===== src/rtl/mem_copy_engine_pkg.sv =====
// Shared definitions for the memory copy engine: FSM states, bus widths and
// the address-range helper used when a copy is accepted.
package mem_copy_engine_pkg;

  localparam int unsigned WORD_W             = 32;
  localparam int unsigned SUM_W              = WORD_W + 1;
  localparam int unsigned ADDR_LIMIT_DEFAULT = 2048;

  typedef enum logic [1:0] {
    ST_IDLE,
    ST_READ,
    ST_WRITE,
    ST_DONE
  } state_e;

  // True when base..base+len-1 would reach past the last valid word address.
  function automatic logic range_bad(input logic [WORD_W-1:0] base,
                                     input logic [WORD_W-1:0] len,
                                     input int unsigned       limit);
    return (SUM_W'(base) + SUM_W'(len)) > SUM_W'(limit);
  endfunction

endpackage


===== src/rtl/mem_copy_engine_if.sv =====
// Word-addressed memory bus between the copy engine (master) and a
// zero-latency memory (slave).
interface mem_copy_engine_if;
  import mem_copy_engine_pkg::*;

  logic [WORD_W-1:0] mem_address;
  logic              mem_read;
  logic              mem_write;
  logic [WORD_W-1:0] mem_writedata;
  logic [WORD_W-1:0] mem_readdata;

  modport master (
    output mem_address,
    output mem_read,
    output mem_write,
    output mem_writedata,
    input  mem_readdata
  );

  modport slave (
    input  mem_address,
    input  mem_read,
    input  mem_write,
    input  mem_writedata,
    output mem_readdata
  );

endinterface


===== src/rtl/mem_copy_engine.sv =====
// Word-by-word memory copy engine: alternating READ/WRITE bus cycles with a
// range check at start, abort support and a one-cycle done pulse.
module mem_copy_engine
  import mem_copy_engine_pkg::*;
#(
  parameter int unsigned ADDR_LIMIT = ADDR_LIMIT_DEFAULT
) (
  input  logic              clk,
  input  logic              reset,
  input  logic              start_i,
  input  logic              abort_i,
  input  logic [WORD_W-1:0] src_i,
  input  logic [WORD_W-1:0] dst_i,
  input  logic [WORD_W-1:0] len_i,
  output logic              busy_o,
  output logic              done_o,
  output logic              error_o,
  output logic [WORD_W-1:0] words_copied_o,
  mem_copy_engine_if.master mem
);

  state_e            state_q, state_d;
  logic [WORD_W-1:0] src_q, src_d;
  logic [WORD_W-1:0] dst_q, dst_d;
  logic [WORD_W-1:0] rem_q, rem_d;
  logic [WORD_W-1:0] cnt_q, cnt_d;
  logic [WORD_W-1:0] data_q, data_d;
  logic              err_q, err_d;

  logic              busy_q, busy_d;
  logic              done_q, done_d;
  logic              rd_q, rd_d;
  logic              wr_q, wr_d;
  logic [WORD_W-1:0] addr_q, addr_d;
  logic [WORD_W-1:0] wdata_q, wdata_d;

  // Next-state logic; bus outputs are decoded from the next state so that the
  // registered strobes line up with the state they belong to.
  always_comb begin
    state_d = state_q;
    src_d   = src_q;
    dst_d   = dst_q;
    rem_d   = rem_q;
    cnt_d   = cnt_q;
    data_d  = data_q;
    err_d   = err_q;

    unique case (state_q)
      ST_IDLE: begin
        if (start_i) begin
          src_d = src_i;
          dst_d = dst_i;
          rem_d = len_i;
          cnt_d = '0;
          if (len_i == '0) begin
            err_d   = 1'b0;
            state_d = ST_DONE;
          end else if (range_bad(src_i, len_i, ADDR_LIMIT) ||
                       range_bad(dst_i, len_i, ADDR_LIMIT)) begin
            err_d   = 1'b1;
            state_d = ST_DONE;
          end else begin
            err_d   = 1'b0;
            state_d = ST_READ;
          end
        end
      end
      ST_READ: begin
        data_d  = mem.mem_readdata;
        state_d = abort_i ? ST_DONE : ST_WRITE;
      end
      ST_WRITE: begin
        src_d   = src_q + WORD_W'(1);
        dst_d   = dst_q + WORD_W'(1);
        rem_d   = rem_q - WORD_W'(1);
        cnt_d   = cnt_q + WORD_W'(1);
        state_d = (abort_i || rem_q == WORD_W'(1)) ? ST_DONE : ST_READ;
      end
      ST_DONE: begin
        state_d = ST_IDLE;
      end
      default: begin
        state_d = ST_IDLE;
      end
    endcase

    rd_d    = (state_d == ST_READ);
    wr_d    = (state_d == ST_WRITE);
    busy_d  = rd_d | wr_d;
    done_d  = (state_d == ST_DONE);
    addr_d  = rd_d ? src_d : (wr_d ? dst_d : '0);
    wdata_d = wr_d ? data_d : '0;
  end

  always_ff @(posedge clk) begin
    if (reset) begin
      state_q <= ST_IDLE;
      src_q   <= '0;
      dst_q   <= '0;
      rem_q   <= '0;
      cnt_q   <= '0;
      data_q  <= '0;
      err_q   <= 1'b0;
      busy_q  <= 1'b0;
      done_q  <= 1'b0;
      rd_q    <= 1'b0;
      wr_q    <= 1'b0;
      addr_q  <= '0;
      wdata_q <= '0;
    end else begin
      state_q <= state_d;
      src_q   <= src_d;
      dst_q   <= dst_d;
      rem_q   <= rem_d;
      cnt_q   <= cnt_d;
      data_q  <= data_d;
      err_q   <= err_d;
      busy_q  <= busy_d;
      done_q  <= done_d;
      rd_q    <= rd_d;
      wr_q    <= wr_d;
      addr_q  <= addr_d;
      wdata_q <= wdata_d;
    end
  end

  assign busy_o            = busy_q;
  assign done_o            = done_q;
  assign error_o           = err_q;
  assign words_copied_o    = cnt_q;
  assign mem.mem_read      = rd_q;
  assign mem.mem_write     = wr_q;
  assign mem.mem_address   = addr_q;
  assign mem.mem_writedata = wdata_q;

endmodule


===== src/flat_wrapper.sv =====
// flat-port wrapper written by rule: the top's interface ports become plain ports
module mem_copy_engine_flat import mem_copy_engine_pkg::*;
#(
  parameter int unsigned ADDR_LIMIT = ADDR_LIMIT_DEFAULT
)
  (clk, reset, start_i, abort_i, src_i, dst_i, len_i, busy_o, done_o, error_o, words_copied_o, mem_mem_address, mem_mem_read, mem_mem_write, mem_mem_writedata, mem_mem_readdata);
  mem_copy_engine_if mem_i ();
  input  logic clk;
  input  logic reset;
  input  logic start_i;
  input  logic abort_i;
  input  logic [WORD_W-1:0] src_i;
  input  logic [WORD_W-1:0] dst_i;
  input  logic [WORD_W-1:0] len_i;
  output logic busy_o;
  output logic done_o;
  output logic error_o;
  output logic [WORD_W-1:0] words_copied_o;
  output wire logic [$bits(mem_i.mem_address)-1:0] mem_mem_address;
  output wire logic [$bits(mem_i.mem_read)-1:0] mem_mem_read;
  output wire logic [$bits(mem_i.mem_write)-1:0] mem_mem_write;
  output wire logic [$bits(mem_i.mem_writedata)-1:0] mem_mem_writedata;
  input wire logic [$bits(mem_i.mem_readdata)-1:0] mem_mem_readdata;
  assign mem_mem_address = mem_i.mem_address;
  assign mem_mem_read = mem_i.mem_read;
  assign mem_mem_write = mem_i.mem_write;
  assign mem_mem_writedata = mem_i.mem_writedata;
  assign mem_i.mem_readdata = mem_mem_readdata;
  mem_copy_engine #(.ADDR_LIMIT(ADDR_LIMIT)) u_core (.clk(clk), .reset(reset), .start_i(start_i), .abort_i(abort_i), .src_i(src_i), .dst_i(dst_i), .len_i(len_i), .busy_o(busy_o), .done_o(done_o), .error_o(error_o), .words_copied_o(words_copied_o), .mem(mem_i));
endmodule

===== config.mk =====
export PLATFORM = asap7
export DESIGN_NAME = mem_copy_engine_flat
export DESIGN_NICKNAME = d
export VERILOG_FILES = /design/src/rtl/mem_copy_engine_pkg.sv /design/src/rtl/mem_copy_engine_if.sv /design/src/rtl/mem_copy_engine.sv /design/src/flat_wrapper.sv
export SDC_FILE = /design/constraint.sdc
export NUM_CORES = 1
export LEC_CHECK = 0
export ABC_CLOCK_PERIOD_IN_PS = 1200
export BUFFER_PORTS_ARGS = -buffer_cell BUFx2_ASAP7_75t_R
export CAP_MARGIN = 15
export CORE_ASPECT_RATIO = 1.1
export CORE_UTILIZATION = 40
export CORNER = WC
export CTS_CLUSTER_SIZE = 8
export DETAILED_ROUTE_END_ITERATION = 10
export PLACE_DENSITY_LB_ADDON = 0.1
export SYNTH_ARGS = -nofsm -noshare
export SYNTH_HDL_FRONTEND = slang
export SYNTH_SLANG_ARGS = --single-unit

===== constraint.sdc =====
# times in ps, capacitances in fF
create_clock -name clk -period 1200 [get_ports clk]
set_input_delay 60 -clock clk [delete_from_list [all_inputs] [get_ports clk]]
set_output_delay 60 -clock clk [all_outputs]
set_load 2 [all_outputs]

Word level (Yosys, flattened, before mapping)

Cells that the tools add are included.

Bits in registers: 231
Bits in latches: 0
RAM bits: 0
ROM bits: 0
Bits of input ports: 132
Output and inout port bits: 101
Word-level logic and storage cells: 58
Memories kept: 0

Add/sub/neg operators: 6
Multipliers: 0
Div/mod/pow operators: 0
Order comparisons: 2
Equal/unequal tests: 8
Shift-type cells: 0
Multiplexer cells: 19
Bitwise gates (word level): 2
Reductions and logical operators: 8

Operators by type and width:

| kind                  | number |
|---|---|
| $pmux 32 s2           | 4 |
| $mux 32               | 7 |
| $add 32x1->32 const B | 3 |
| $add 32x32->33        | 2 |
| $gt 33x12->1 const B  | 2 |
| $eq 32x1->1 const B   | 1 |
| $logic_not 32->1      | 1 |
| $sub 32x1->32 const B | 1 |
| $eq 2x2->1 const B    | 4 |
| $mux 2                | 4 |
| $pmux 2 s4            | 1 |
| $eq 2x1->1 const B    | 2 |
| $reduce_and 2->1      | 2 |
| $mux 1                | 3 |
| $logic_not 2->1       | 1 |
| $logic_or 1x1->1      | 2 |
| $ne 2x2->1 const B    | 1 |
| $reduce_bool 2->1     | 1 |
| $reduce_or 2->1       | 1 |
| $not 1->1             | 1 |
| $or 1x1->1            | 1 |

Logic depth before layout (Yosys ltp)

Gate-level depths: netlist (run 1).

Depth after elaboration: 10
Depth in mapped cells: 15
Gate-level depth less buffers: 12

Worst setup path after synthesis (run 1)

Ideal clock, no wire load.

Kind: register -> register
From: register u_core.cnt_q[4] (netlist: u_core.words_copied_o[4])
To: register u_core.cnt_q[31] (netlist: u_core.words_copied_o[31])
Library setup time: 27.7 ps
Arrival time: 875.8 ps
Data required time: 1,172.3 ps
Path slack: 296.6 ps
Stages on the path, launching flop included: 13
Buffers on the path: 0
Clock period less this slack: 903.4 ps
Cell sequence: DFFHQNx1 -> OR3x1 -> OR4x2 -> OR3x2 -> OR4x2 -> OR4x2 -> OR3x1 -> OR3x2 -> OR4x2 -> OR3x1 -> OR4x2 -> XNOR2x1 -> AND2x4

Word-level cells in the longest chain between the ends: 2

RTL lines:

| element                  | RTL line               | text |
|---|---|---|
| start: declaration       | mem_copy_engine.sv:26  | `logic [WORD_W-1:0] cnt_q, cnt_d;` |
| start signal: assignment | mem_copy_engine.sv:115 | `cnt_q <= cnt_d;` |
| $add 32x1->32            | mem_copy_engine.sv:76  | `cnt_d = cnt_q + WORD_W'(1);` |
| $pmux 32 s2              | mem_copy_engine.sv:48  | `unique case (state_q)` |

Every way passes these cells.
A chain may end at the register's enable or synchronous reset.

Worst setup path after layout (run 1)

Ends and elaborated chain as after synthesis.

==> flow_summary.html, run 1 <==
<table>
<tr><th>Metric</th><th>Value</th></tr>
<tr><th colspan="2">Run status</th></tr>
<tr><td>Status</td><td>completed</td></tr>
<tr><th colspan="2">Worst setup path</th></tr>
<tr><td>Category of the worst setup path capture point</td><td>flip-flop</td></tr>
<tr><td>Critical path launch point type</td><td>flip-flop</td></tr>
<tr><td>Data arrival time at the worst-slack endpoint</td><td>1048 ps</td></tr>
<tr><td>Worst Setup Path Type</td><td>flip-flop to flip-flop</td></tr>
<tr><td>Worst-path maximum fanout</td><td>7</td></tr>
<tr><td>Required @ worst endpoint</td><td>1299 ps</td></tr>
<tr><th colspan="2">Routing</th></tr>
<tr><td>Aggregate routed wire length</td><td>7680 µm</td></tr>
<tr><td>DR WL M3</td><td>3770 µm</td></tr>
<tr><td>Routed length per instance</td><td>3.08 µm</td></tr>
<tr><td>DR WL M4</td><td>729 µm</td></tr>
<tr><td>DR vias</td><td>21200</td></tr>
<tr><td>Count of antenna-violating nets left after detailed routing</td><td>0</td></tr>
<tr><td>Via density per instance</td><td>8.49</td></tr>
<tr><td>Iteration-0 DRC Markers</td><td>441</td></tr>
<tr><td>M2 routed wirelength after detailed routing</td><td>2880 µm</td></tr>
<tr><td>Detailed-router iteration count before antenna repair</td><td>4</td></tr>
<tr><td>DRC viols</td><td>0</td></tr>
<tr><th colspan="2">Clocking</th></tr>
<tr><td>Number of post-CTS setup repair buffers</td><td>0</td></tr>
<tr><td>Worst-skew pair later-pin latency</td><td>127 ps</td></tr>
<tr><td>Clock Path Buffers</td><td>3</td></tr>
<tr><td>Number of CTS-inserted buffers</td><td>34</td></tr>
<tr><td>TritonCTS clock tree</td><td>built</td></tr>
<tr><td>Clock slew seen by the registers of the worst setup and hold paths</td><td>14 ps</td></tr>
<tr><td>Number of clock sinks</td><td>231</td></tr>
<tr><td>Clock root cell</td><td>BUFx8</td></tr>
<tr><td>CTS HTree Levels</td><td>2</td></tr>
<tr><th colspan="2">Die</th></tr>
<tr><td>Die X</td><td>26.1 µm</td></tr>
<tr><td>Area of the die</td><td>745 µm²</td></tr>
<tr><td>Row Count</td><td>97</td></tr>
<tr><td>Core outline area</td><td>631 µm²</td></tr>
<tr><td>Effective utilization at floorplan</td><td>40.6%</td></tr>
<tr><td>Floorplan die height</td><td>28.5 µm</td></tr>
<tr><td>Ports placed on the boundary</td><td>233</td></tr>
<tr><th colspan="2">Power</th></tr>
<tr><td>Net load switching power</td><td>0.000196 W</td></tr>
<tr><td>Total power per unit cell area</td><td>2300 nW/µm²</td></tr>
<tr><td>Comb power frac</td><td>30.4%</td></tr>
<tr><td>Leakage power</td><td>3370 nW</td></tr>
<tr><td>Clock power share</td><td>35.8%</td></tr>
<tr><td>Switching power share of the total</td><td>30.4%</td></tr>
<tr><td>Post-layout power</td><td>0.000646 W</td></tr>
<tr><td>Int Power</td><td>0.000446 W</td></tr>
<tr><td>IR drop worst, VDD</td><td>0.967 mV</td></tr>
<tr><td>Part of the power in registers</td><td>33.8%</td></tr>
<tr><th colspan="2">Timing</th></tr>
<tr><td>Period minus WS final</td><td>949 ps</td></tr>
<tr><td>Number of max-slew violations in the final report</td><td>0</td></tr>
<tr><td>Transition time of the tightest slew-check pin</td><td>279 ps</td></tr>
<tr><td>Final critical-path setup slack</td><td>251 ps</td></tr>
<tr><td>Total setup violations reported at the end of the flow</td><td>0</td></tr>
<tr><td>Ratio of final minimum period to clock period</td><td>79.1%</td></tr>
<tr><td>Timing-limited maximum frequency</td><td>1050 MHz</td></tr>
<tr><td>Final number of hold-violating endpoints</td><td>0</td></tr>
<tr><td>RSZ-0062 raised after global routing</td><td>no</td></tr>
<tr><td>Setup TNS Final</td><td>0 ps</td></tr>
<tr><td>Worst slew margin relative to its limit</td><td>12.9%</td></tr>
<tr><td>Clk_skew</td><td>13.2 ps</td></tr>
<tr><th colspan="2">Finish</th></tr>
<tr><td>Area added between synthesis and finish</td><td>9.85%</td></tr>
<tr><td>Share of layout cells above drive strength 1</td><td>40.8%</td></tr>
<tr><td>Number of diodes added for antenna fixing</td><td>0</td></tr>
<tr><td>Post-layout instance area</td><td>281 µm²</td></tr>
<tr><td>Core occupancy in the finished layout</td><td>44.6%</td></tr>
<tr><td>Post-layout net count</td><td>2426</td></tr>
<tr><th colspan="2">Yosys</th></tr>
<tr><td>Nets in the synthesized netlist</td><td>2286</td></tr>
<tr><td>Area share of the largest cell type after synthesis</td><td>26.3%</td></tr>
<tr><td>Most area-hungry cell type in the Yosys netlist</td><td>DFFHQNx1</td></tr>
<tr><td>Synth unique cells</td><td>46</td></tr>
<tr><td>Async set-or-reset flop fraction in the synthesized netlist</td><td>0%</td></tr>
<tr><td>Synth Cell Area</td><td>256 µm²</td></tr>
<tr><td>Top FF cell, synth</td><td>DFFHQNx1</td></tr>
<tr><td>Portion of the post-synthesis area used by sequential elements</td><td>26.3%</td></tr>
<tr><td>Biggest area contributors in the synthesized netlist</td><td>DFFHQNx1, AO21x1, AND2x2</td></tr>
<tr><td>Mean Syn Cell Area</td><td>0.119 µm²</td></tr>
<tr><td>Synthesis warning total</td><td>1</td></tr>
<tr><td>Synthesis-stage register bit count</td><td>231</td></tr>
<tr><td>Gate Count Post-Synth</td><td>2154</td></tr>
<tr><th colspan="2">Place</th></tr>
<tr><td>Post-DP HPWL</td><td>5760 µm</td></tr>
<tr><td>Placed Instance Area</td><td>267 µm²</td></tr>
<tr><td>Number of buffer cells added on primary ports</td><td>232</td></tr>
<tr><td>Last weighted congestion value of the routability-driven placer</td><td>0.611</td></tr>
<tr><td>Worst-case setup slack after placement</td><td>234 ps</td></tr>
<tr><th colspan="2">GRT</th></tr>
<tr><td>Global-route wire length before repair</td><td>11200 µm</td></tr>
<tr><td>Vias in the first global route</td><td>19300</td></tr>
<tr><td>Pin count of the biggest net entering global routing</td><td>75</td></tr>
<tr><td>Congestion Overflow GR</td><td>0</td></tr>
<tr><td>All-Layer GR Usage</td><td>12.0%</td></tr>
<tr><th colspan="2">Job</th></tr>
<tr><td>Maximum capacitance violations</td><td>0</td></tr>
<tr><th colspan="2">Worst hold path</th></tr>
<tr><td>Type of the tightest min-delay check</td><td>input port to flip-flop</td></tr>
</table>
Yosys cell counts (4+ instances only):
cell type and instances:
NOR2x1 75, AO222x2 5, AO211x2 10, DFFHQNx1 231, OAI21x1 32, AO221x1 44
AO22x1 13, NAND2x1 95, AND5x1 13, AOI22x1 9, INVx1 225, AOI211x1 17
AO32x1 53, OA211x2 79, AOI221x1 7, MAJx2 42, OR2x4 5, XNOR2x2 42
OR3x1 72, BUFx2 177, OR2x2 39, NOR3x1 4, OR4x2 9, AOI21x1 57
OA22x2 5, OA21x2 89, NAND3x1 10, AO31x2 12, OAI22x1 14, XOR2x2 70
OR5x1 12, AND4x1 81, AO21x1 201, AND2x2 188, OR4x1 22, AND3x1 80
per-stage QoR:
step,hold slack (ps),std cells
after floorplan,72.8,2154
after global placement,95.9,2414
after detailed placement,96.6,2414
after CTS,0.0440,2497
after global routing,1.29,2497
final,3.42,2497
sequential cells by signal, indices dropped and copies added, names as in the netlist:
register,flops
u_core.mem.mem_address,32
u_core.rem_q,32
u_core.busy_o,1
u_core.data_q,32
u_core.dst_q,32
u_core.error_o,1
u_core.state_q,2
u_core.src_q,32
u_core.mem.mem_writedata,32
u_core.words_copied_o,32
u_core.mem.mem_write,1
u_core.mem.mem_read,1
u_core.done_o,1
kinds of logic after synthesis:
kind of cell               after synthesis  share of synthesized area (%)
AOI/OAI and AO/OA                      651                           29.6
xor gates and xnor gates               113                           7.09
adders and majority gates               42                           2.15
buffers and inverters                  407                           9.11
DFF                                    231                           26.3
and+or+nand+nor                        710                           25.8
metal layers:
metal | part of all wire, % | GRT usage (%) | up-vias
M6 | 0 | 0 | 0
M1 | - | - | 7896
M4 | 9.5 | 2.96 | 217
M2 | 38 | 27.3 | 11700
M5 | 4.0 | 3.35 | 0
M3 | 49 | 24.8 | 1348
M7 | 0 | 0 | -
cell type report:
cell class / instances / area [µm²]
fillers: 3300 / 350
multi-input cells: 1516 / 165
flip-flops and latches: 231 / 67.4
repair buffers: 286 / 21.1
clock buffers: 43 / 11.1
inverters: 225 / 9.89
well taps: 194 / 5.66
clock inverters: 2 / 0.758
layout by cell type (no fill, tap or decap), types with 39 or more instances in the layout:
cell      instances
OR3x1            72
OR2x2            39
BUFx2           286
AND3x1           80
OA21x2           89
XNOR2x2          42
MAJx2            42
OA211x2          79
AOI21x1          57
NAND2x1          95
AO32x1           53
AO221x1          44
DFFHQNx1        230
NOR2x1           75
AND2x2          188
AND4x1           81
AO21x1          199
INVx1           223
XOR2x2           70
power by group through the flow:
stage / registers [W] / clock network (W) / logic (W)
after global placement: 0.000222 / 0 / 0.000193
after global routing: 0.000219 / 0.000241 / 0.000205
final: 0.000218 / 0.000231 / 0.000196
after floorplan: 0.000219 / 0 / 0.000164
after detailed placement: 0.000222 / 0 / 0.000193
after CTS: 0.000218 / 0.000235 / 0.000196
worst paths after layout:
check,start,to,slack (ps),cells after the start
setup / recovery,u_core.words_copied_o[4]$_SDFFE_PP0P_,u_core.words_copied_o[31]$_SDFFE_PP0P_,251,12
setup reg to reg,u_core.words_copied_o[4]$_SDFFE_PP0P_,u_core.words_copied_o[31]$_SDFFE_PP0P_,251,12
hold reg to reg,u_core.src_q[15]$_SDFF_PP0_,u_core.src_q[15]$_SDFF_PP0_,98,1
hold / removal,src_i[14],u_core.src_q[14]$_SDFF_PP0_,3,3
worst max-delay path, cell delays in order, from the launching register on:
cell and delay, ps:
DFFHQNx1 108, OR3x1 65, OR4x2 89, OR3x2 74, OR4x2 88, OR4x2 82, OR3x1 61, OR3x2 73
OR4x2 84, OR3x1 62, OR4x2 80, XNOR2x1 23, AND2x4 30
timing repair:
action,in CTS,in global routing
resized for setup,0,0
hold endpoints to repair,38,0
hold buffers,38,0
Power figures use the tool's default switching activity.
==> run 2: changes to the inputs <==
--- a/config.mk
+++ b/config.mk
@@ -5,7 +5,8 @@
 export SDC_FILE = /design/constraint.sdc
 export NUM_CORES = 1
 export LEC_CHECK = 0
-export ABC_CLOCK_PERIOD_IN_PS = 1200
+export ABC_AREA = 1
+export ABC_CLOCK_PERIOD_IN_PS = 810
 export BUFFER_PORTS_ARGS = -buffer_cell BUFx2_ASAP7_75t_R
 export CAP_MARGIN = 15
 export CORE_ASPECT_RATIO = 1.1
==> constraint.sdc (replaced) <==
# times in ps, capacitances in fF
create_clock -name clk -period 810 [get_ports clk]
set_input_delay 40.5 -clock clk [delete_from_list [all_inputs] [get_ports clk]]
set_output_delay 40.5 -clock clk [all_outputs]
set_load 2 [all_outputs]
==> run 2 against run 1 <==
  * Critical path depth is 2 higher
  * Sequential cell count unchanged
  * Non-clock buffer count is 112 higher
  * Area after synthesis rose by 10%
  * Clock-buffer cell count shrank 8
  * First-iteration DRC count down 6.8%
  * Power rose by 51%
  * Die area increased by 9.3%
  * Sequential share of layout area down 2.6 points
  * Worst setup slack got worse by 170 ps
  * Worst hold slack got worse by 0.43 ps
  * Clock skew increased by 2.7 ps
  * Critical path type unchanged
  * Largest cell class unchanged
==> flow_summary.html, run 2 <==
<table>
<tr><th>Metric</th><th>Value</th></tr>
<tr><th colspan="2">Run status</th></tr>
<tr><td>Status</td><td>completed</td></tr>
<tr><th colspan="2">Yosys</th></tr>
<tr><td>Most used standard cell by instance count after synthesis</td><td>INVx1</td></tr>
<tr><td>Synth unique cells</td><td>38</td></tr>
<tr><td>Synth Cell Area</td><td>282 µm²</td></tr>
<tr><td>Nets in the synthesized netlist</td><td>2620</td></tr>
<tr><td>Area share of and/or/nand/nor cells after synthesis</td><td>30.5%</td></tr>
<tr><td>Synthesis warning total</td><td>1</td></tr>
<tr><td>Post-synthesis xor/xnor area fraction</td><td>8.15%</td></tr>
<tr><td>Async set-or-reset flop fraction in the synthesized netlist</td><td>0%</td></tr>
<tr><td>Area fraction in compound gates after synthesis</td><td>26.0%</td></tr>
<tr><td>Synthesis-stage register bit count</td><td>231</td></tr>
<tr><td>Adder and majority cell fraction of the synthesized area</td><td>0.373%</td></tr>
<tr><td>Mean Syn Cell Area</td><td>0.113 µm²</td></tr>
<tr><td>Area share of the largest cell type after synthesis</td><td>23.9%</td></tr>
<tr><td>Top post-synthesis cells by count</td><td>INVx1, NAND2x1, DFFHQNx1, NOR2x1, AOI21x1</td></tr>
<tr><td>Main combinational cell family by area after synthesis</td><td>simple AND/OR/NAND/NOR gates</td></tr>
<tr><td>Most area-hungry cell type in the Yosys netlist</td><td>DFFHQNx1</td></tr>
<tr><td>Portion of the post-synthesis area used by sequential elements</td><td>23.9%</td></tr>
<tr><td>Top FF cell, synth</td><td>DFFHQNx1</td></tr>
<tr><td>Gate Count Post-Synth</td><td>2488</td></tr>
<tr><td>Biggest area contributors in the synthesized netlist</td><td>DFFHQNx1, NAND2x1, AOI21x1</td></tr>
<tr><th colspan="2">Clocking</th></tr>
<tr><td>Number of post-CTS setup repair buffers</td><td>0</td></tr>
<tr><td>Clock root cell</td><td>BUFx8</td></tr>
<tr><td>CTS HTree Levels</td><td>2</td></tr>
<tr><td>Worst-skew pair later-pin latency</td><td>131 ps</td></tr>
<tr><td>TritonCTS clock tree</td><td>built</td></tr>
<tr><td>Clock Path Buffers</td><td>3</td></tr>
<tr><td>Number of clock sinks</td><td>231</td></tr>
<tr><td>Clock slew seen by the registers of the worst setup and hold paths</td><td>15 ps</td></tr>
<tr><td>Number of CTS-inserted buffers</td><td>34</td></tr>
<tr><th colspan="2">Timing</th></tr>
<tr><td>Timing-limited maximum frequency</td><td>1380 MHz</td></tr>
<tr><td>Worst slew margin relative to its limit</td><td>20.7%</td></tr>
<tr><td>Worst slack on hold paths</td><td>2.98 ps</td></tr>
<tr><td>Final number of hold-violating endpoints</td><td>0</td></tr>
<tr><td>Total setup violations reported at the end of the flow</td><td>0</td></tr>
<tr><td>Final critical-path setup slack</td><td>85.6 ps</td></tr>
<tr><td>Transition time of the tightest slew-check pin</td><td>254 ps</td></tr>
<tr><td>Ratio of final minimum period to clock period</td><td>89.4%</td></tr>
<tr><td>RSZ-0062 raised after global routing</td><td>no</td></tr>
<tr><td>Clk_skew</td><td>15.9 ps</td></tr>
<tr><td>Setup TNS Final</td><td>0 ps</td></tr>
<tr><td>Number of max-slew violations in the final report</td><td>0</td></tr>
<tr><td>Period minus WS final</td><td>724 ps</td></tr>
<tr><th colspan="2">Place</th></tr>
<tr><td>Number of buffer cells added on primary ports</td><td>232</td></tr>
<tr><td>Post-DP HPWL</td><td>6330 µm</td></tr>
<tr><td>Placed insts</td><td>2826</td></tr>
<tr><td>Last weighted congestion value of the routability-driven placer</td><td>0.602</td></tr>
<tr><td>Worst-case setup slack after placement</td><td>28.2 ps</td></tr>
<tr><th colspan="2">GRT</th></tr>
<tr><td>Global-route wire length before repair</td><td>11400 µm</td></tr>
<tr><td>Congestion Overflow GR</td><td>0</td></tr>
<tr><td>Vias in the first global route</td><td>20000</td></tr>
<tr><td>Pin count of the biggest net entering global routing</td><td>65</td></tr>
<tr><td>All-Layer GR Usage</td><td>11.4%</td></tr>
<tr><th colspan="2">Die</th></tr>
<tr><td>Row Count</td><td>102</td></tr>
<tr><td>Die X</td><td>27.3 µm</td></tr>
<tr><td>Area of the die</td><td>814 µm²</td></tr>
<tr><td>Ports placed on the boundary</td><td>233</td></tr>
<tr><td>Core outline area</td><td>696 µm²</td></tr>
<tr><td>Effective utilization at floorplan</td><td>40.5%</td></tr>
<tr><td>Floorplan die height</td><td>29.8 µm</td></tr>
<tr><th colspan="2">Power</th></tr>
<tr><td>Part of the power in registers</td><td>32.4%</td></tr>
<tr><td>Int Power</td><td>0.000648 W</td></tr>
<tr><td>Switching power share of the total</td><td>33.2%</td></tr>
<tr><td>Comb power frac</td><td>33.7%</td></tr>
<tr><td>Total power per unit cell area</td><td>3100 nW/µm²</td></tr>
<tr><td>Net load switching power</td><td>0.000324 W</td></tr>
<tr><td>IR drop worst, VDD</td><td>1.30 mV</td></tr>
<tr><td>Leakage power</td><td>3670 nW</td></tr>
<tr><td>Clock power share</td><td>33.9%</td></tr>
<tr><th colspan="2">Finish</th></tr>
<tr><td>Core occupancy in the finished layout</td><td>45.2%</td></tr>
<tr><td>Number of diodes added for antenna fixing</td><td>0</td></tr>
<tr><td>Most common cell after layout, fill and taps aside</td><td>BUFx2</td></tr>
<tr><td>Share of layout cells above drive strength 1</td><td>34.0%</td></tr>
<tr><td>Final Non-Filler Cells</td><td>2980</td></tr>
<tr><td>Area added between synthesis and finish</td><td>11.7%</td></tr>
<tr><td>Post-layout net count</td><td>2855</td></tr>
<tr><td>Top library cells by usage in the layout, fill and taps aside</td><td>BUFx2, INVx1, NAND2x1</td></tr>
<tr><th colspan="2">Worst setup path</th></tr>
<tr><td>Required @ worst endpoint</td><td>911 ps</td></tr>
<tr><td>Critical path launch point type</td><td>flip-flop</td></tr>
<tr><td>Worst-path maximum fanout</td><td>6</td></tr>
<tr><td>Category of the worst setup path capture point</td><td>flip-flop</td></tr>
<tr><td>Worst Setup Path Type</td><td>flip-flop to flip-flop</td></tr>
<tr><td>Data arrival time at the worst-slack endpoint</td><td>826 ps</td></tr>
<tr><th colspan="2">Job</th></tr>
<tr><td>Maximum capacitance violations</td><td>0</td></tr>
<tr><th colspan="2">Routing</th></tr>
<tr><td>Aggregate routed wire length</td><td>7870 µm</td></tr>
<tr><td>Routed length per instance</td><td>2.64 µm</td></tr>
<tr><td>Detailed-router iteration count before antenna repair</td><td>4</td></tr>
<tr><td>DR vias</td><td>21800</td></tr>
<tr><td>DRC viols</td><td>0</td></tr>
<tr><td>Count of antenna-violating nets left after detailed routing</td><td>0</td></tr>
<tr><td>Iteration-0 DRC Markers</td><td>411</td></tr>
<tr><td>Via density per instance</td><td>7.32</td></tr>
<tr><th colspan="2">Worst hold path</th></tr>
<tr><td>Type of the tightest min-delay check</td><td>input port to flip-flop</td></tr>
</table>
[run 2: cell types whose count changed after synthesis, sizes merged, moves of 34 or more]
| cell | previous run | this run |
|---|---|---|
| OR3 | 75 | 23 |
| AND4 | 81 | 13 |
| OR2 | 44 | 4 |
| NOR2 | 75 | 225 |
| AND2 | 189 | 131 |
| AO21 | 201 | 94 |
| AO221 | 44 | 0 |
| AOI21 | 57 | 181 |
| NAND3 | 10 | 56 |
| INV | 225 | 361 |
| MAJ | 42 | 8 |
| OAI21 | 32 | 136 |
| NAND2 | 95 | 343 |
[run 2: timing repair]
action / CTS / global route
hold buffers: 109 / 8
endpoints found under the hold margin: 115 / 8
resized for setup: 0 / 0
[run 2: logic make-up (layout without fill, tap and decap cells)]
logic type,count (synthesis),in the layout
fa+ha+maj,8,8
xor+xnor,143,143
simple gates,895,895
buf+inv,560,796
compound gates,651,651
flops,231,231
[run 2: cell type report]
type / instances / area, µm²
fill: 3738 / 381
multi-input combinational: 1697 / 183
sequential: 231 / 67.4
timing repair buffer: 398 / 29.8
inverter: 361 / 16.0
clock buffer: 35 / 10.2
tap: 256 / 7.46
clock inverter: 2 / 0.700
[run 2: metal layers]
| metal | wire length (µm) | global-route usage, % | vias to the layer above | share of wire (%) |
|---|---|---|---|---|
| M7 | 0 | 0 | - | 0 |
| M6 | 0 | 0 | 0 | 0 |
| M5 | 272 | 2.75 | 0 | 3.5 |
| M4 | 704 | 3.18 | 197 | 8.9 |
| M3 | 3890 | 23.8 | 1136 | 49 |
| M2 | 3000 | 25.6 | 12000 | 38 |
| M1 | - | - | 8454 | - |
[run 2: power by group through the flow]
stage / sequential, W / clock, W / combinational, W
after floorplan: 0.000320 / 0 / 0.000276
after global placement: 0.000322 / 0 / 0.000320
after CTS: 0.000316 / 0.000335 / 0.000329
final: 0.000316 / 0.000331 / 0.000329
after global routing: 0.000317 / 0.000345 / 0.000344
after detailed placement: 0.000322 / 0 / 0.000321
[run 2: path summary, 6_finish.rpt]
| check | startpoint | endpoint | slack (ps) | cells past startpoint |
|---|---|---|---|---|
| max | u_core.words_copied_o[0]$_SDFFE_PP0P_ | u_core.words_copied_o[30]$_SDFFE_PP0P_ | 86 | 14 |
| min | dst_i[31] | u_core.dst_q[31]$_SDFF_PP0_ | 3 | 4 |
| max reg2reg | u_core.words_copied_o[0]$_SDFFE_PP0P_ | u_core.words_copied_o[30]$_SDFFE_PP0P_ | 86 | 14 |
| min reg2reg | u_core.rem_q[9]$_SDFFE_PP0P_ | u_core.rem_q[9]$_SDFFE_PP0P_ | 96 | 1 |
[run 2: through the flow]
| stage | power, W | area [µm²] |
|---|---|---|
| after CTS | 0.000980 | 314 |
| after global routing | 0.00101 | 315 |
| after global placement | 0.000642 | 295 |
| after detailed placement | 0.000643 | 295 |
| after floorplan | 0.000596 | 282 |
| final | 0.000976 | 315 |
[run 2: worst max-delay path, cell delays in order (launching register included)]
cell and delay, ps:
DFFHQNx1 89, NOR2x1 36, AND2x2 46, NAND2x1 24, NOR2x1 32, AND3x1 61, AND3x1 62, AND3x1 60
AND3x1 53, NAND2x1 30, NOR2x1 54, NAND2x1 42, OA21x2 43, OR3x1 44, AOI21x1 19
==> run 3: changes to the inputs <==
--- a/config.mk
+++ b/config.mk
@@ -6,7 +6,7 @@
 export NUM_CORES = 1
 export LEC_CHECK = 0
 export ABC_AREA = 1
-export ABC_CLOCK_PERIOD_IN_PS = 810
+export ABC_CLOCK_PERIOD_IN_PS = 940
 export BUFFER_PORTS_ARGS = -buffer_cell BUFx2_ASAP7_75t_R
 export CAP_MARGIN = 15
 export CORE_ASPECT_RATIO = 1.1
==> constraint.sdc (replaced) <==
# times in ps, capacitances in fF
create_clock -name clk -period 940 [get_ports clk]
set_input_delay 47 -clock clk [delete_from_list [all_inputs] [get_ports clk]]
set_output_delay 47 -clock clk [all_outputs]
set_load 2 [all_outputs]
==> run 3 against run 2 <==
  * Highest routed layer unchanged
  * Sequential power shrank 14%
  * Die area is the same
  * First-iteration DRC count shrank 11%
  * Via count shrank 0.86%
==> flow_summary.html, run 3 (synthesis gave the netlist of run 2 again) <==
<table>
<tr><th>Metric</th><th>Value</th></tr>
<tr><th colspan="2">Run status</th></tr>
<tr><td>Status</td><td>completed</td></tr>
<tr><th colspan="2">Routing</th></tr>
<tr><td>Detailed-router iteration count before antenna repair</td><td>4</td></tr>
<tr><td>Routed length per instance</td><td>2.63 µm</td></tr>
<tr><td>M2 routed wirelength after detailed routing</td><td>2960 µm</td></tr>
<tr><td>DRC viols</td><td>0</td></tr>
<tr><td>Count of antenna-violating nets left after detailed routing</td><td>0</td></tr>
<tr><td>DR vias</td><td>21600</td></tr>
<tr><td>Iteration-0 DRC Markers</td><td>367</td></tr>
<tr><td>DR WL M3</td><td>3850 µm</td></tr>
<tr><td>DR WL M4</td><td>701 µm</td></tr>
<tr><td>Aggregate routed wire length</td><td>7730 µm</td></tr>
<tr><td>Via density per instance</td><td>7.36</td></tr>
<tr><th colspan="2">Die</th></tr>
<tr><td>Area of the die</td><td>814 µm²</td></tr>
<tr><td>Floorplan die height</td><td>29.8 µm</td></tr>
<tr><td>Ports placed on the boundary</td><td>233</td></tr>
<tr><td>Core outline area</td><td>696 µm²</td></tr>
<tr><td>Effective utilization at floorplan</td><td>40.5%</td></tr>
<tr><td>Row Count</td><td>102</td></tr>
<tr><td>Die X</td><td>27.3 µm</td></tr>
<tr><th colspan="2">Worst setup path</th></tr>
<tr><td>Critical-path cell list</td><td>NOR2x1 &gt; AND2x2 &gt; NAND2x1 &gt; NOR2x1 &gt; AND3x1 &gt; AND3x1 &gt; AND3x1 &gt; AND3x1 &gt; NAND2x1 &gt; NOR2x1 &gt; NAND2x1 &gt; OA21x2 &gt; OR3x1 &gt; AOI21x1</td></tr>
<tr><td>Data arrival time at the worst-slack endpoint</td><td>875 ps</td></tr>
<tr><td>Register-to-register setup slack</td><td>160 ps</td></tr>
<tr><td>Required @ worst endpoint</td><td>1035 ps</td></tr>
<tr><td>Timing startpoint of the critical path</td><td>u_core.words_copied_o[0]$_SDFFE_PP0P_</td></tr>
<tr><td>Critical Path Max Stage Delay</td><td>89 ps</td></tr>
<tr><td>Most used cell, CP</td><td>AND3x1</td></tr>
<tr><td>Category of the worst setup path capture point</td><td>flip-flop</td></tr>
<tr><td>Worst-path maximum fanout</td><td>7</td></tr>
<tr><td>Endpoint of the worst setup timing path</td><td>u_core.words_copied_o[30]$_SDFFE_PP0P_</td></tr>
<tr><td>Library cell contributing the largest single delay on the critical path</td><td>DFFHQNx1</td></tr>
<tr><td>Worst reg-to-reg path cell count</td><td>14</td></tr>
<tr><td>Startpoint of the worst register-to-register path</td><td>u_core.words_copied_o[0]$_SDFFE_PP0P_</td></tr>
<tr><td>Capture instance of the worst register-to-register path</td><td>u_core.words_copied_o[30]$_SDFFE_PP0P_</td></tr>
<tr><td>Worst Setup Path Type</td><td>flip-flop to flip-flop</td></tr>
<tr><td>Critical path launch point type</td><td>flip-flop</td></tr>
<tr><th colspan="2">Timing</th></tr>
<tr><td>Ratio of final minimum period to clock period</td><td>83.0%</td></tr>
<tr><td>Clk_skew</td><td>14.0 ps</td></tr>
<tr><td>Total setup violations reported at the end of the flow</td><td>0</td></tr>
<tr><td>Final number of hold-violating endpoints</td><td>0</td></tr>
<tr><td>Setup TNS Final</td><td>0 ps</td></tr>
<tr><td>Worst slew margin relative to its limit</td><td>17.4%</td></tr>
<tr><td>Timing-limited maximum frequency</td><td>1280 MHz</td></tr>
<tr><td>RSZ-0062 raised after global routing</td><td>no</td></tr>
<tr><td>Final critical-path setup slack</td><td>160 ps</td></tr>
<tr><td>Transition time of the tightest slew-check pin</td><td>264 ps</td></tr>
<tr><td>Period minus WS final</td><td>780 ps</td></tr>
<tr><td>Number of max-slew violations in the final report</td><td>0</td></tr>
<tr><th colspan="2">GRT</th></tr>
<tr><td>Pin count of the biggest net entering global routing</td><td>81</td></tr>
<tr><td>Vias in the first global route</td><td>19900</td></tr>
<tr><td>Global-route wire length before repair</td><td>11300 µm</td></tr>
<tr><td>All-Layer GR Usage</td><td>11.2%</td></tr>
<tr><td>Congestion Overflow GR</td><td>0</td></tr>
<tr><th colspan="2">Place</th></tr>
<tr><td>Post-DP HPWL</td><td>6160 µm</td></tr>
<tr><td>Number of buffer cells added on primary ports</td><td>232</td></tr>
<tr><td>Worst-case setup slack after placement</td><td>105 ps</td></tr>
<tr><td>Last weighted congestion value of the routability-driven placer</td><td>0.610</td></tr>
<tr><th colspan="2">Finish</th></tr>
<tr><td>Number of fill cells</td><td>3716</td></tr>
<tr><td>Number of diodes added for antenna fixing</td><td>0</td></tr>
<tr><td>Core occupancy in the finished layout</td><td>44.8%</td></tr>
<tr><td>Share of layout cells above drive strength 1</td><td>32.9%</td></tr>
<tr><td>Most common cell after layout, fill and taps aside</td><td>INVx1</td></tr>
<tr><td>Area added between synthesis and finish</td><td>10.6%</td></tr>
<tr><td>Top library cells by usage in the layout, fill and taps aside</td><td>INVx1, BUFx2, NAND2x1</td></tr>
<tr><td>Post-layout net count</td><td>2813</td></tr>
<tr><th colspan="2">Clocking</th></tr>
<tr><td>TritonCTS clock tree</td><td>built</td></tr>
<tr><td>Number of CTS-inserted buffers</td><td>34</td></tr>
<tr><td>Worst-skew pair later-pin latency</td><td>133 ps</td></tr>
<tr><td>Clock Path Buffers</td><td>3</td></tr>
<tr><td>CTS HTree Levels</td><td>2</td></tr>
<tr><td>Post-cts gate resize count</td><td>0</td></tr>
<tr><td>Clock slew seen by the registers of the worst setup and hold paths</td><td>15 ps</td></tr>
<tr><td>Clock root cell</td><td>BUFx8</td></tr>
<tr><td>Number of clock sinks</td><td>231</td></tr>
<tr><th colspan="2">Worst hold path</th></tr>
<tr><td>Type of the tightest min-delay check</td><td>input port to flip-flop</td></tr>
<tr><th colspan="2">Job</th></tr>
<tr><td>Maximum capacitance violations</td><td>0</td></tr>
<tr><th colspan="2">Power</th></tr>
<tr><td>IR drop worst, VDD</td><td>1.37 mV</td></tr>
<tr><td>Leakage power</td><td>3620 nW</td></tr>
<tr><td>Total power per unit cell area</td><td>2700 nW/µm²</td></tr>
</table>
run 3: worst min path at each step:
stage / startpoint / endpoint / cells after the start / slack [ps]
2_1_floorplan: dst_i[31] / u_core.dst_q[31]$_SDFF_PP0_ / 2 / 62
3_3_place_gp: u_core.rem_q[9]$_SDFFE_PP0P_ / u_core.rem_q[9]$_SDFFE_PP0P_ / 1 / 92
3_5_place_dp: u_core.rem_q[9]$_SDFFE_PP0P_ / u_core.rem_q[9]$_SDFFE_PP0P_ / 1 / 90
4_1_cts: src_i[19] / u_core.src_q[19]$_SDFF_PP0_ / 3 / 0.002
5_1_grt: len_i[5] / u_core.rem_q[5]$_SDFFE_PP0P_ / 3 / 0.6
6_report: dst_i[30] / u_core.dst_q[30]$_SDFF_PP0_ / 4 / 5
run 3: cell type report:
type,count,area [µm²],share of cell area (%)
flip-flops and latches,231,67.4,21.6
clock buffers,35,10.2,3.29
multi-input cells,1697,183,58.8
clock inverters,3,1.14,0.365
inverters,361,16.0,5.12
well taps,256,7.46,2.40
repair buffers,356,26.4,8.46
run 3: critical path: cells and delay by family (launching register included):
family             cells  cell delay (ps)
DFF                    1               89
and+or+nand+nor       12              590
AOI/OAI and AO/OA      2               62
run 3: metrics by stage:
step	power, W	hold slack [ps]	instances	instance area (µm²)
2_1_floorplan	0.000514	62.1	2488	282
3_3_place_gp	0.000549	91.7	2792	292
3_5_place_dp	0.000550	90.4	2792	292
4_1_cts	0.000846	0.00228	2937	311
5_1_grt	0.000870	0.571	2939	312
6_report	0.000842	5.45	2939	312
run 3: repair_timing:
item,4_1_cts,5_1_grt
hold buffers,107,2
setup endpoints to repair,0,0
hold endpoints to repair,94,2
setup buffers,0,0
run 3: report_power, final:
part | total [W] | switching [W] | internal [W] | leakage, nW
logic | 0.000279 | 0.000163 | 0.000113 | 2770
registers | 0.000273 | 0.0000117 | 0.000261 | 611
clock network | 0.000290 | 0.000106 | 0.000184 | 238
total | 0.000842 | 0.000281 | 0.000557 | 3620
run 3: metal layers:
layer  vias up  global-route usage, %  share of wire, %
M4         192                   3.13               9.1
M5           0                   2.31               2.9
M7           -                      0                 0
M1        8373                      -                 -
M3        1188                   23.8                50
M2       11900                   25.2                38
M6           0                      0                 0
